==> src/rtl/tester_pkg.sv <==
// ============================================================================
// Module      : tester_pkg
// Description : Shared types and helpers for the exhaustive stimulus tester.
//               Holds the FSM state type, the supported input-count ceiling
//               and the settle-counter width helper.
// Revision    : 1.0 - initial release
// ============================================================================
`default_nettype none

package tester_pkg;

    // Largest DUT input count the tester is sized for
    localparam int MAX_N_IN = 8;

    // Run-sequencer states
    typedef enum logic [1:0] {
        IDLE   = 2'd0,
        DRIVE  = 2'd1,
        SAMPLE = 2'd2,
        DONE   = 2'd3
    } state_t;

    // Settle counter must hold values 0..SETTLE; never narrower than one bit
    function automatic int settle_cnt_width(input int settle);
        return (settle < 1) ? 1 : $clog2(settle + 1);
    endfunction

endpackage : tester_pkg

`default_nettype wire

==> src/rtl/settle_timer.sv <==
// ============================================================================
// Module      : settle_timer
// Description : Clearable up-counter that flags the SETTLE-th enabled cycle.
//               expired is combinational so the owning FSM can leave its
//               wait state on exactly that cycle.
// Revision    : 1.0 - initial release
// ============================================================================
`default_nettype none

module settle_timer
    import tester_pkg::*;
#(
    parameter int SETTLE = 2
) (
    input  logic clk,
    input  logic rst,
    input  logic clear,
    input  logic en,
    output logic expired
);

    localparam int CW = settle_cnt_width(SETTLE);
    localparam logic [CW-1:0] LAST_CNT = CW'(SETTLE - 1);
    localparam logic [CW-1:0] MAX_CNT  = CW'(SETTLE);

    logic [CW-1:0] count_q;
    logic [CW-1:0] count_d;

    // Next count: clear wins, otherwise count enabled cycles and park at SETTLE
    always_comb begin
        count_d = count_q;
        if (clear) begin
            count_d = '0;
        end else if (en && (count_q != MAX_CNT)) begin
            count_d = count_q + CW'(1);
        end
    end

    // Counter register
    always_ff @(posedge clk or posedge rst) begin
        if (rst) begin
            count_q <= '0;
        end else begin
            count_q <= count_d;
        end
    end

    // High during the SETTLE-th enabled cycle since the last clear
    assign expired = en && (count_q == LAST_CNT);

endmodule : settle_timer

`default_nettype wire

==> src/rtl/exhaustive_tester.sv <==
// ============================================================================
// Module      : exhaustive_tester
// Description : Walks an N_IN-input combinational DUT through every input
//               value in ascending order, holds each for SETTLE+1 cycles,
//               compares the DUT output with TRUTH_TABLE and reports
//               pass/fail, mismatch count and first failing vector.
//               Optional build macro EXHAUSTIVE_TESTER_STOP_ON_FAIL_EN ends
//               the run at the first mismatch.
// Revision    : 1.0 - initial release
// ============================================================================
`default_nettype none

module exhaustive_tester
    import tester_pkg::*;
#(
    parameter int                      N_IN        = 4,
    parameter int                      SETTLE      = 2,
    parameter logic [(1 << N_IN)-1:0]  TRUTH_TABLE = 16'h8000
) (
    input  logic            clk,
    input  logic            rst,
    input  logic            start,
    input  logic            dut_out,
    output logic [N_IN-1:0] stim,
    output logic            busy,
    output logic            done,
    output logic            pass,
    output logic [N_IN:0]   err_count,
    output logic [N_IN-1:0] first_fail,
    output logic            fail_seen
);

    localparam int              ERR_W    = N_IN + 1;
    localparam logic [ERR_W-1:0] ERR_MAX = ERR_W'(1 << N_IN);
    localparam logic [N_IN-1:0] ALL_ONES = {N_IN{1'b1}};

    state_t          state_q,      state_d;
    logic [N_IN-1:0] stim_q,       stim_d;
    logic [ERR_W-1:0] err_count_q, err_count_d;
    logic [N_IN-1:0] first_fail_q, first_fail_d;
    logic            fail_seen_q,  fail_seen_d;
    logic            busy_q,       busy_d;
    logic            done_q,       done_d;

    logic            timer_clear;
    logic            timer_en;
    logic            timer_expired;
    logic            mismatch;
    logic            last_vector;

    // Settle timing for the vector currently on stim
    settle_timer #(
        .SETTLE (SETTLE)
    ) u_settle_timer (
        .clk     (clk),
        .rst     (rst),
        .clear   (timer_clear),
        .en      (timer_en),
        .expired (timer_expired)
    );

    assign timer_en    = (state_q == DRIVE);
    assign mismatch    = (dut_out != TRUTH_TABLE[stim_q]);
    assign last_vector = (stim_q == ALL_ONES);

    // Next-state, stimulus and checker update
    always_comb begin
        state_d      = state_q;
        stim_d       = stim_q;
        err_count_d  = err_count_q;
        first_fail_d = first_fail_q;
        fail_seen_d  = fail_seen_q;
        busy_d       = busy_q;
        done_d       = done_q;
        timer_clear  = 1'b0;

        case (state_q)
            // A new run can be launched from rest or from a finished run
            IDLE, DONE: begin
                if (start) begin
                    state_d      = DRIVE;
                    stim_d       = '0;
                    err_count_d  = '0;
                    first_fail_d = '0;
                    fail_seen_d  = 1'b0;
                    busy_d       = 1'b1;
                    done_d       = 1'b0;
                    timer_clear  = 1'b1;
                end
            end

            DRIVE: begin
                if (timer_expired) begin
                    state_d = SAMPLE;
                end
            end

            SAMPLE: begin
                if (mismatch) begin
                    if (err_count_q != ERR_MAX) begin
                        err_count_d = err_count_q + ERR_W'(1);
                    end
                    if (!fail_seen_q) begin
                        first_fail_d = stim_q;
                        fail_seen_d  = 1'b1;
                    end
                end
`ifdef EXHAUSTIVE_TESTER_STOP_ON_FAIL_EN
                if (last_vector || mismatch) begin
`else
                if (last_vector) begin
`endif
                    // Finish with stim left on the final (or failing) vector
                    state_d = DONE;
                    busy_d  = 1'b0;
                    done_d  = 1'b1;
                end else begin
                    state_d     = DRIVE;
                    stim_d      = stim_q + N_IN'(1);
                    timer_clear = 1'b1;
                end
            end

            default: begin
                state_d = IDLE;
                busy_d  = 1'b0;
                done_d  = 1'b0;
            end
        endcase
    end

    // State and registered outputs; reset aborts any run in progress
    always_ff @(posedge clk or posedge rst) begin
        if (rst) begin
            state_q      <= IDLE;
            stim_q       <= '0;
            err_count_q  <= '0;
            first_fail_q <= '0;
            fail_seen_q  <= 1'b0;
            busy_q       <= 1'b0;
            done_q       <= 1'b0;
        end else begin
            state_q      <= state_d;
            stim_q       <= stim_d;
            err_count_q  <= err_count_d;
            first_fail_q <= first_fail_d;
            fail_seen_q  <= fail_seen_d;
            busy_q       <= busy_d;
            done_q       <= done_d;
        end
    end

    assign stim       = stim_q;
    assign busy       = busy_q;
    assign done       = done_q;
    assign err_count  = err_count_q;
    assign first_fail = first_fail_q;
    assign fail_seen  = fail_seen_q;
    assign pass       = done_q && (err_count_q == '0);

endmodule : exhaustive_tester

`default_nettype wire

==> config.mk <==
export PLATFORM = ihp-sg13g2
export DESIGN_NAME = exhaustive_tester
export DESIGN_NICKNAME = d
export VERILOG_FILES = /design/src/rtl/tester_pkg.sv /design/src/rtl/settle_timer.sv /design/src/rtl/exhaustive_tester.sv
export SDC_FILE = /design/constraint.sdc
export NUM_CORES = 1
export LEC_CHECK = 0
export BUFFER_PORTS_ARGS = -buffer_cell sg13g2_buf_2
export CORE_AREA = 18 18 81 84
export CTS_CLUSTER_DIAMETER = 100
export DETAILED_ROUTE_END_ITERATION = 7
export DIE_AREA = 0 0 99 102
export HOLD_SLACK_MARGIN = 0.08
export PLACE_DENSITY = 0.78
export SYNTH_ARGS = -nofsm -noshare
export SYNTH_HDL_FRONTEND = slang
export SYNTH_HIERARCHICAL = 1
export SYNTH_SLANG_ARGS = --single-unit
==> constraint.sdc <==
create_clock -name clk -period 2.2 [get_ports clk]
set_input_delay 0.11 -clock clk [delete_from_list [all_inputs] [get_ports clk]]
set_output_delay 0.11 -clock clk [all_outputs]
set_load 0.02 [all_outputs]
==> metrics, run 1 <==
outcome completed; initial antenna violation count 0; first-pass GRT wire length 5.57 mm; flop and latch count out of synthesis 20; layout cell share with drive strength beyond 1 0.190; max_cap viols 0; Synth Cell Area 1930 sq um; power density cells between 400 and 500 nW/um^2; gpl congestion between 0.4 and 0.5; Peak Freq 833 MHz; CP required 2.28 ns; RSZ-0062 raised after global routing false; Crit. End Element register; Die ar. ~10000 sq um; H-tree levels 2; setup bufs post-CTS 0; synthesized net count 124; most frequent cells in the layout buf_2 (25), dfrbpq_1 (20), inv_1 (11), o21ai_1 (11); Metal4 wire len between 40 and 50 um; Synth Flop Type dfrbpq_1; Arr. time, crit path approximately 1.3 ns; Least-Margin Pin Slew slightly below 0.3 ns; number of cells upsized or downsized after cts 0; CTS tree built; Tmin final 1.20 ns; Clock Tree Buf Depth 2; Die W 99 um; Fillers 220; Syn Inst Count 120; syn avg cell area about 16 sq um; nets 153; vias in the first global route 900; Max Transition Viols Final 0; DRC Markers 0; Reg2Reg Depth 4; Total Routing Usage GR 0.0513; Core Util, Final 0.540; port buffer count 20; Synth cell types 28; number of synthesis warnings 4; commonest non-fill, non-tap cell in the layout buf_2; via/cell ratio 6.19; setup TNS 0 ns; Total Wirelength 3.43 mm; hold_ws 0.144 ns; Skew-Pair Late Insertion Delay 0.19 ns; clk slew on worst S/H paths ~0.060 ns; GRT overflow 0; Final HPWL DP ~2.6 mm; Startpoint Class register; Initial Utilization 0.480; CTS Sinks 20; n_diodes 0; reg-to-reg slack, setup 1.0 ns; Worst VDD drop 5.67 mV; Hold Path Class input pin to async pin; routed len/inst around 23 um; # setup viols final 0; Root Buffer buf_2; Layout Cells excl Fill 147; CTS buffer count 5; Well Taps 0; WL Metal2 1.98 mm; Worst R2R Start stim[0]; FP Rows 17; Metal3 routed WL 1.40 mm; Design Power 1040 uW; Die Y about 100 um; DP Cell Count 142; Setup Skew 0.00304 ns; first-pass iteration count of the detailed router 4; DR vias a little over 900; Seq/Total Area, Yosys 0.509; largest net degree at the start of global routing 9; worst-path fanout max 8; synth-to-layout area growth 12.4%; hold_buf cts 0; Core Footprint around 4000 sq um; Crit Path Class register to register; Final Hold Fails 0; max-fanout violation count 0; DRC violation total after the first TritonRoute iteration 87; r2r endpoint first_fail[0]; Final ANT Viol Nets 0; Max-slew headroom 0.883; Lkg Pwr 0.126 uW; Tcrit/Tclk final 0.546; I/O pin count 21
## cell families (layout without fill, tap and decap cells)
kind of cell | count (synthesis) | after routing | share of synthesized area
xor gates and xnor gates | 3 | 3 | 0.0226
muxes | 2 | 2 | 0.0189
and+or+nand+nor | 51 | 51 | 0.247
buffers and inverters | 14 | 41 | 0.0434
AOI/OAI and AO/OA | 30 | 30 | 0.159
DFF | 20 | 20 | 0.509
## critical path: stages, from the launching register on
cell and delay, ns:
dfrbpq_1 0.26, nand4_1 0.31, nand3b_1 0.11, nand4_1 0.24, a21o_1 0.18
## layer usage
| metal | vias to the layer above | part of all wire | GRT usage |
|---|---|---|---|
| Metal3 | 10 | 0.41 | 0.0777 |
| Metal5 | - | 0 | 0 |
| Metal1 | 486 | - | - |
| Metal4 | 0 | 0.014 | 0 |
| Metal2 | 414 | 0.58 | 0.133 |
## cells in the mapped netlist (all sizes together), types with 4 or more instances
cell type   n  area share
nand2b      5       0.024
a21o        7       0.047
nor2b       4       0.019
o21ai      11       0.052
nor2        8       0.032
nand2       9       0.036
inv        11       0.031
and2        4       0.019
nor4        4       0.023
dfrbpq     20        0.51
nand3       5       0.024
a21oi       8       0.038
a22oi       4       0.023
## layout make-up
type                            count  area, sq um  area share
Sequential cell                    20          980       0.453
Multi-Input combinational cell     86          862       0.398
Timing Repair Buffer               25          218       0.101
Inverter                           11         59.9      0.0277
Clock buffer                        5         45.4      0.0210
## where the power goes
part / switching (uW) / total (uW) / internal [uW]
Sequential: 54.5 / 642 / 588
Combinational: 164 / 280 / 116
Clock: 72.8 / 118 / 45.2
Total: 292 / 1040 / 748
## worst max path at each step
stage / start / to / slack, ns / cells after the start
after floorplan: stim[0] / err_count[3] / 1.11 / 5
after global placement: stim[0] / first_fail[3] / 1.14 / 4
after detailed placement: stim[0] / first_fail[0] / 1.04 / 4
after CTS: stim[0] / first_fail[0] / 1.03 / 4
after global routing: stim[0] / first_fail[0] / 0.89 / 4
final: stim[0] / first_fail[0] / 1.0 / 4
## stage by stage
| stage | cell area [sq um] | worst slack, ns |
|---|---|---|
| floorplan | 1930 | 1.11 |
| global placement | 2120 | 1.14 |
| detailed placement | 2120 | 1.04 |
| CTS | 2160 | 1.03 |
| global route | 2160 | 0.888 |
| finish | 2160 | 1.00 |
## registers in the layout, summed over array words and instances, names as in the netlist
signal / count
err_count: 5
busy: 1
u_settle_timer/count_q: 2
done: 1
first_fail: 4
stim: 4
state_q: 2
fail_seen: 1
No activity file was read; power rests on OpenSTA's default activity.
==> inputs of run 2 (changes only) <==
--- a/config.mk
+++ b/config.mk
@@ -6,12 +6,11 @@
 export NUM_CORES = 1
 export LEC_CHECK = 0
 export BUFFER_PORTS_ARGS = -buffer_cell sg13g2_buf_2
-export CORE_AREA = 18 18 81 84
+export CORE_UTILIZATION = 49
 export CTS_CLUSTER_DIAMETER = 100
 export DETAILED_ROUTE_END_ITERATION = 7
-export DIE_AREA = 0 0 99 102
 export HOLD_SLACK_MARGIN = 0.08
-export PLACE_DENSITY = 0.78
+export PLACE_DENSITY = 0.81
 export SYNTH_ARGS = -nofsm -noshare
 export SYNTH_HDL_FRONTEND = slang
 export SYNTH_HIERARCHICAL = 1
==> constraint.sdc (replaced) <==
create_clock -name clk -period 1.1 [get_ports clk]
set_input_delay 0.055 -clock clk [delete_from_list [all_inputs] [get_ports clk]]
set_output_delay 0.055 -clock clk [all_outputs]
set_load 0.02 [all_outputs]
==> run 2 against run 1 <==
  * Power increased by 100%
  * Design area up 3.7%
  * Sequential share of layout area down 1.4 points
  * Clock power grew 100%
  * Flip-flop and latch count stayed put
  * Critical path depth unchanged
  * Via count increased by 6.0%
  * Largest power group unchanged
==> metrics, run 2 (synthesis results as in run 1) <==
outcome completed (unchanged); DRC Markers 0 (unchanged); CP required 1.16 ns (was 2.28 ns); clk slew on worst S/H paths 0.06 ns (about the same); Tmin final 1.03 ns (was 1.20 ns); CTS buffer count 5 (unchanged); first-pass iteration count of the detailed router 4 (unchanged); Die Y 97.7 um (was 102 um); n_diodes 0 (unchanged); Hold Path Class input pin to register (was input pin to async pin); Peak Freq 973 MHz (was 833 MHz); Tcrit/Tclk final 0.935 (was 0.546); Skew-Pair Late Insertion Delay 0.19 ns (about the same); Core Footprint 3770 sq um (was 4010 sq um); nets 160 (was 153); I/O pin count 21 (unchanged); Worst R2R Start stim[3] (was stim[0]); H-tree levels 2 (unchanged); Max stage delay on crit path 0.22 ns (was 0.31 ns); Clock Tree Buf Depth 2 (unchanged); hold path start start; Max Transition Viols Final 0 (unchanged); Final Hold Fails 0 (unchanged); final setup margin 0.0720 ns (was 1.00 ns); layout cell share with drive strength beyond 1 0.247 (was 0.190); Root Buffer buf_2 (unchanged); first-pass GRT wire length 5.86 mm (was 5.57 mm); Least-Margin Pin Slew 0.202 ns (was 0.292 ns); Startpoint Class register (unchanged); GRT overflow 0 (unchanged); Placement Cell Area 2160 sq um (was 2120 sq um); max-fanout violation count 0 (unchanged); Crit Path Class register to register (unchanged); CP max-delay cell dfrbpq_2 (was nand4_1); Lkg Pwr 0.104 uW (was 0.126 uW); Initial Utilization 0.510 (was 0.480); power density cells 944 nW/um^2 (was 480 nW/um^2); worst slack, placed 0.0319 ns (was 1.04 ns); timing endpoint of the critical path err_count[3] (was first_fail[0]); setup TNS 0 ns (unchanged); Final ANT Viol Nets 0 (unchanged); max reg flops 5 (unchanged); Reg2Reg Depth 4 (unchanged); top sig layer Metal4 (unchanged); Total Routing Usage GR 0.0576 (was 0.0513); max_cap viols 0 (unchanged); Metal3 routed WL 1.49 mm (was 1.40 mm); Max-slew headroom 0.920 (was 0.883); port buffer count 20 (unchanged); DRC violation total after the first TritonRoute iteration 99 (was 87); CTS tree built (unchanged); FP Rows 16 (was 17); Worst VDD drop 11.4 mV (was 5.67 mV); WL Metal2 1.90 mm (was 1.98 mm); Well Taps 0 (unchanged); Core Util, Final 0.595 (was 0.540); Design Area, Final 2240 sq um (was 2160 sq um); worst-path fanout max 7 (was 8); reg-to-reg slack, setup 0.07 ns (was 1.0 ns); Arr. time, crit path 1.09 ns (was 1.28 ns); Die W 97.7 um (was 99 um); vias in the first global route 933 (was 900); via/cell ratio 6.27 (was 6.19); most frequent cells in the layout buf_2 (30), dfrbpq_1 (18), inv_1 (11), o21ai_1 (11) (was buf_2 (25), dfrbpq_1 (20), inv_1 (11), o21ai_1 (11)); crit path from stim[3] (was stim[0]); Setup Skew 0.00716 ns (was 0.00304 ns); synth-to-layout area growth 16.6% (was 12.4%); Metal4 wire len 199 um (was 47 um); Total Wirelength 3.59 mm (was 3.43 mm); r2r endpoint err_count[3] (was first_fail[0]); routed len/inst 23.3 um (about the same); Final HPWL DP 2.79 mm (was 2.62 mm); DR vias 965 (was 910); crit path cell chain and4_2, mux2_2, or3_1, a22oi_1 (was nand4_1, nand3b_1, nand4_1, a21o_1); Die ar. 9540 sq um (was 10100 sq um); commonest non-fill, non-tap cell in the layout buf_2 (unchanged); largest net degree at the start of global routing 9 (unchanged); gpl congestion 0.457 (was 0.480); CTS Sinks 20 (unchanged); Crit. End Element register (unchanged); initial antenna violation count 0 (unchanged); # setup viols final 0 (unchanged)
[run 2: layout make-up]
cell class / instances / area, sq um
Timing Repair Buffer: 32 / 287
Clock buffer: 5 / 45.4
Sequential cell: 20 / 983
Inverter: 11 / 59.9
Fill cell: 211 / 1530
Multi-Input combinational cell: 86 / 869
[run 2: worst max-delay path, delay by kind of cell (launching register included)]
family / cells / cell delay, ns
multiplexers: 1 / 0.22
AND/OR/NAND/NOR: 2 / 0.37
AO/OA/AOI/OAI: 1 / 0.08
flip-flops: 1 / 0.22
[run 2: per-stage QoR]
stage | instances | total power (uW) | hold WS, ns
global placement | 147 | 1850 | 0.274
global route | 154 | 2240 | 0.0895
floorplan | 120 | 1680 | 0.188
CTS | 153 | 2120 | 0.0832
detailed placement | 147 | 1880 | 0.281
finish | 154 | 2120 | 0.0909
[run 2: layer usage]
metal | GRT usage | vias to the layer above
Metal1 | - | 500
Metal2 | 0.156 | 426
Metal3 | 0.0839 | 39
Metal4 | 0 | 0
Metal5 | 0 | -
[run 2: how the worst min path moves through the flow]
stage | cells past startpoint | endpoint
after floorplan | 2 | state_q[0]
after global placement | 3 | state_q[0]
after detailed placement | 2 | u_settle_timer/count_q[1]
after CTS | 3 | state_q[0]
after global routing | 3 | state_q[0]
final | 3 | state_q[0]
[run 2: repair_timing]
action,in CTS,in global routing
hold endpoints to repair,2,0
hold buffers,1,0
resized for setup,0,5
setup endpoints to repair,0,12
setup buffers,0,1
[run 2: where the power goes]
| part | total [uW] | internal, uW | switching (uW) |
|---|---|---|---|
| Clock | 238 | 90.3 | 147 |
| Sequential | 1280 | 1180 | 105 |
| Combinational | 599 | 257 | 342 |
==> inputs of run 3 (changes only) <==
--- a/config.mk
+++ b/config.mk
@@ -6,12 +6,11 @@
 export NUM_CORES = 1
 export LEC_CHECK = 0
 export BUFFER_PORTS_ARGS = -buffer_cell sg13g2_buf_2
-export CORE_UTILIZATION = 49
+export CORE_UTILIZATION = 50
 export CTS_CLUSTER_DIAMETER = 100
 export DETAILED_ROUTE_END_ITERATION = 7
 export HOLD_SLACK_MARGIN = 0.08
-export PLACE_DENSITY = 0.81
+export PLACE_DENSITY = 0.82
 export SYNTH_ARGS = -nofsm -noshare
 export SYNTH_HDL_FRONTEND = slang
-export SYNTH_HIERARCHICAL = 1
 export SYNTH_SLANG_ARGS = --single-unit
==> run 3 against run 2 <==
  * Sequential power is essentially flat
  * Die area grew 0.79%
  * Flip-flop and latch count is the same
  * Worst setup slack is essentially flat
  * Clock skew shrank 0.0042 ns
  * Largest power group unchanged
==> metrics, run 3 <==
DRC violation total after the first TritonRoute iteration 102 (was 99); Synth cell types 27 (was 28); Total Wirelength 3.80 mm (was 3.59 mm); synth top area cells dfrbpq_1 (49%), o21ai_1 (10%), inv_1 (4.4%) (was dfrbpq_1 (51%), o21ai_1 (5.2%), a21o_1 (4.0%)); CTS tree built (unchanged); reg-to-reg slack, setup 0.07 ns (about the same); commonest non-fill, non-tap cell in the layout buf_2 (unchanged); Final HPWL DP 2.96 mm (was 2.79 mm); first-pass iteration count of the detailed router 4 (unchanged); DP Cell Count 156 (was 147); Worst VDD drop 11.3 mV (was 11.4 mV); Die ar. 9620 sq um (was 9540 sq um); outcome completed (unchanged); max_cap viols 0 (unchanged); hold path start dut_out (was start); Arr. time, crit path 1.10 ns (was 1.09 ns); Seq/Total Area, Yosys 0.493 (was 0.509); FP Rows 16 (unchanged); Lkg Pwr 0.0985 uW (was 0.104 uW); CP delay by family, top compound AO/OA/AOI/OAI gates (was simple AND/OR/NAND/NOR gates); I/O pin count 21 (unchanged); flop and latch count out of synthesis 20 (unchanged); initial antenna violation count 0 (unchanged); r2r endpoint first_fail[0] (was err_count[3]); synthesized net count 134 (was 124); n_diodes 0 (unchanged); Crit. End Element register (unchanged); CTS Sinks 20 (unchanged); area leader, netlist dfrbpq_1 (unchanged); Hold Path Depth 4 (was 3); gpl congestion 0.453 (was 0.457); Skew-Pair Late Insertion Delay 0.19 ns (about the same); vias in the first global route 1003 (was 933); Core Footprint 3770 sq um (unchanged); hold_ws 0.161 ns (was 0.0909 ns); Startpoint Class register (unchanged); max-fanout violation count 0 (unchanged); # setup viols final 0 (unchanged); Final ANT Viol Nets 0 (unchanged); worst-path fanout max 8 (was 7); syn avg cell area 15.3 sq um (was 16.0 sq um); Core Util, Final 0.616 (was 0.595); Synth Cell Area 1990 sq um (was 1930 sq um); Tmin final 1.03 ns (about the same); Synth Flop Type dfrbpq_1 (unchanged); routed len/inst 22.3 um (was 23.3 um); Die W 98.1 um (was 97.7 um); most frequent cells in the layout buf_2 (29), o21ai_1 (23), dfrbpq_1 (17) (was buf_2 (30), dfrbpq_1 (18), inv_1 (11), o21ai_1 (11)); power density cells 879 nW/um^2 (was 944 nW/um^2); clk slew on worst S/H paths 0.06 ns (about the same); most common cell in the netlist o21ai_1 (was dfrbpq_1); Max stage delay on crit path 0.23 ns (was 0.22 ns); CTS buffer count 5 (unchanged); first-pass GRT wire length 6.15 mm (was 5.86 mm); CP required 1.17 ns (was 1.16 ns); hold_buf cts 0 (was 1); Max-slew headroom 0.913 (was 0.920); Synth top cells by count o21ai_1 (23), dfrbpq_1 (20), inv_1 (16) (was dfrbpq_1 (20), inv_1 (11), o21ai_1 (11)); Crit Path Class register to register (unchanged); Worst R2R Start stim[0] (was stim[3]); Well Taps 0 (unchanged); number of synthesis warnings 1 (was 4); synth-to-layout area growth 17.0% (was 16.6%); CP max-delay cell dfrbpq_2 (unchanged); Clock Tree Buf Depth 2 (unchanged); Die Y 98.1 um (was 97.7 um); crit path cell chain and4_1, xnor2_1, a221oi_1, buf_2, o21ai_1 (was and4_2, mux2_2, or3_1, a22oi_1); GRT overflow 0 (unchanged); Least-Margin Pin Slew 0.218 ns (was 0.202 ns); Layout Cells excl Fill 170 (was 154); Tcrit/Tclk final 0.934 (was 0.935); Initial Utilization 0.527 (was 0.510); DR vias 1069 (was 965); Root Buffer buf_2 (unchanged); Reg2Reg Depth 5 (was 4); port buffer count 20 (unchanged); Peak Freq 973 MHz (about the same); via/cell ratio 6.29 (was 6.27); Hold Path Class input pin to register (unchanged); DRC Markers 0 (unchanged); Hold Path Sink first_fail[3] (was state_q[0]); layout cell share with drive strength beyond 1 0.206 (was 0.247); Max Transition Viols Final 0 (unchanged); Final Hold Fails 0 (unchanged); Crit path buffers/inverters 1 (was 0); max reg flops 5 (unchanged); Fillers 212 (was 211); H-tree levels 2 (unchanged); top-area cell type share of the netlist area 0.493 (was 0.509); nets 174 (was 160); Total Routing Usage GR 0.0595 (was 0.0576); Setup Skew 0.00294 ns (was 0.00716 ns); largest net degree at the start of global routing 9 (unchanged); Syn Inst Count 130 (was 120)
[run 3: worst max path at each step]
stage | from | to | slack [ns] | cells past startpoint
finish | stim[0] | first_fail[0] | 0.07 | 5
global route | stim[0] | fail_seen | -0.01 | 7
CTS | stim[0] | first_fail[0] | 0.04 | 5
detailed placement | stim[0] | first_fail[0] | -0.01 | 4
global placement | stim[0] | first_fail[2] | 0.08 | 4
floorplan | stim[2] | err_count[4] | 0.003 | 5
[run 3: power by group]
| part | switching [uW] | internal, uW |
|---|---|---|
| clock | 146 | 111 |
| combinational | 335 | 191 |
| sequential | 94.8 | 1170 |
[run 3: cell type report]
class | count | area [sq um] | share of cell area
Inverter | 16 | 87.1 | 0.0374
Timing Repair Buffer | 38 | 319 | 0.137
Clock buffer | 7 | 59.9 | 0.0257
Multi-Input combinational cell | 89 | 875 | 0.376
Sequential cell | 20 | 985 | 0.424
[run 3: metrics by stage]
| stage | setup TNS (ns) | power, uW | instance area [sq um] | setup slack, ns |
|---|---|---|---|---|
| after global routing | -0.0144 | 2180 | 2330 | -0.0144 |
| after CTS | 0 | 2050 | 2280 | 0.0350 |
| after global placement | 0 | 1770 | 2210 | 0.0769 |
| final | 0 | 2050 | 2330 | 0.0721 |
| after floorplan | 0 | 1620 | 1990 | 0.00297 |
| after detailed placement | -0.0126 | 1790 | 2210 | -0.0126 |
[run 3: per-layer routing]
layer   vias up  track usage  routed length (um)
Metal5        -            0                   0
Metal4        0            0                 290
Metal3       54       0.0805                1490
Metal2      463        0.169                2020
Metal1      552            -                   -
[run 3: kinds of logic (layout without fill, tap and decap cells)]
group,after synthesis,count (layout),synth area share
buffers and inverters,21,61,0.0675
muxes,1,1,0.0100
and+or+nand+nor,48,48,0.225
AOI/OAI and AO/OA,38,38,0.190
xor gates and xnor gates,2,2,0.0146
DFF,20,20,0.493
[run 3: timing repair]
| action | in CTS | in global routing |
|---|---|---|
| setup endpoints to repair | 1 | 7 |
| gates resized for setup | 0 | 2 |
| pin swaps | 1 | 4 |
| hold endpoints to repair | 0 | 0 |
| setup buffers | 1 | 6 |
[run 3: worst register-to-register path, delay by kind of cell (launching register included)]
| family | cells | stage delay, ns |
|---|---|---|
| simple gates | 1 | 0.20 |
| flops | 1 | 0.23 |
| xor+xnor | 1 | 0.12 |
| buf+inv | 1 | 0.13 |
| compound gates | 2 | 0.24 |
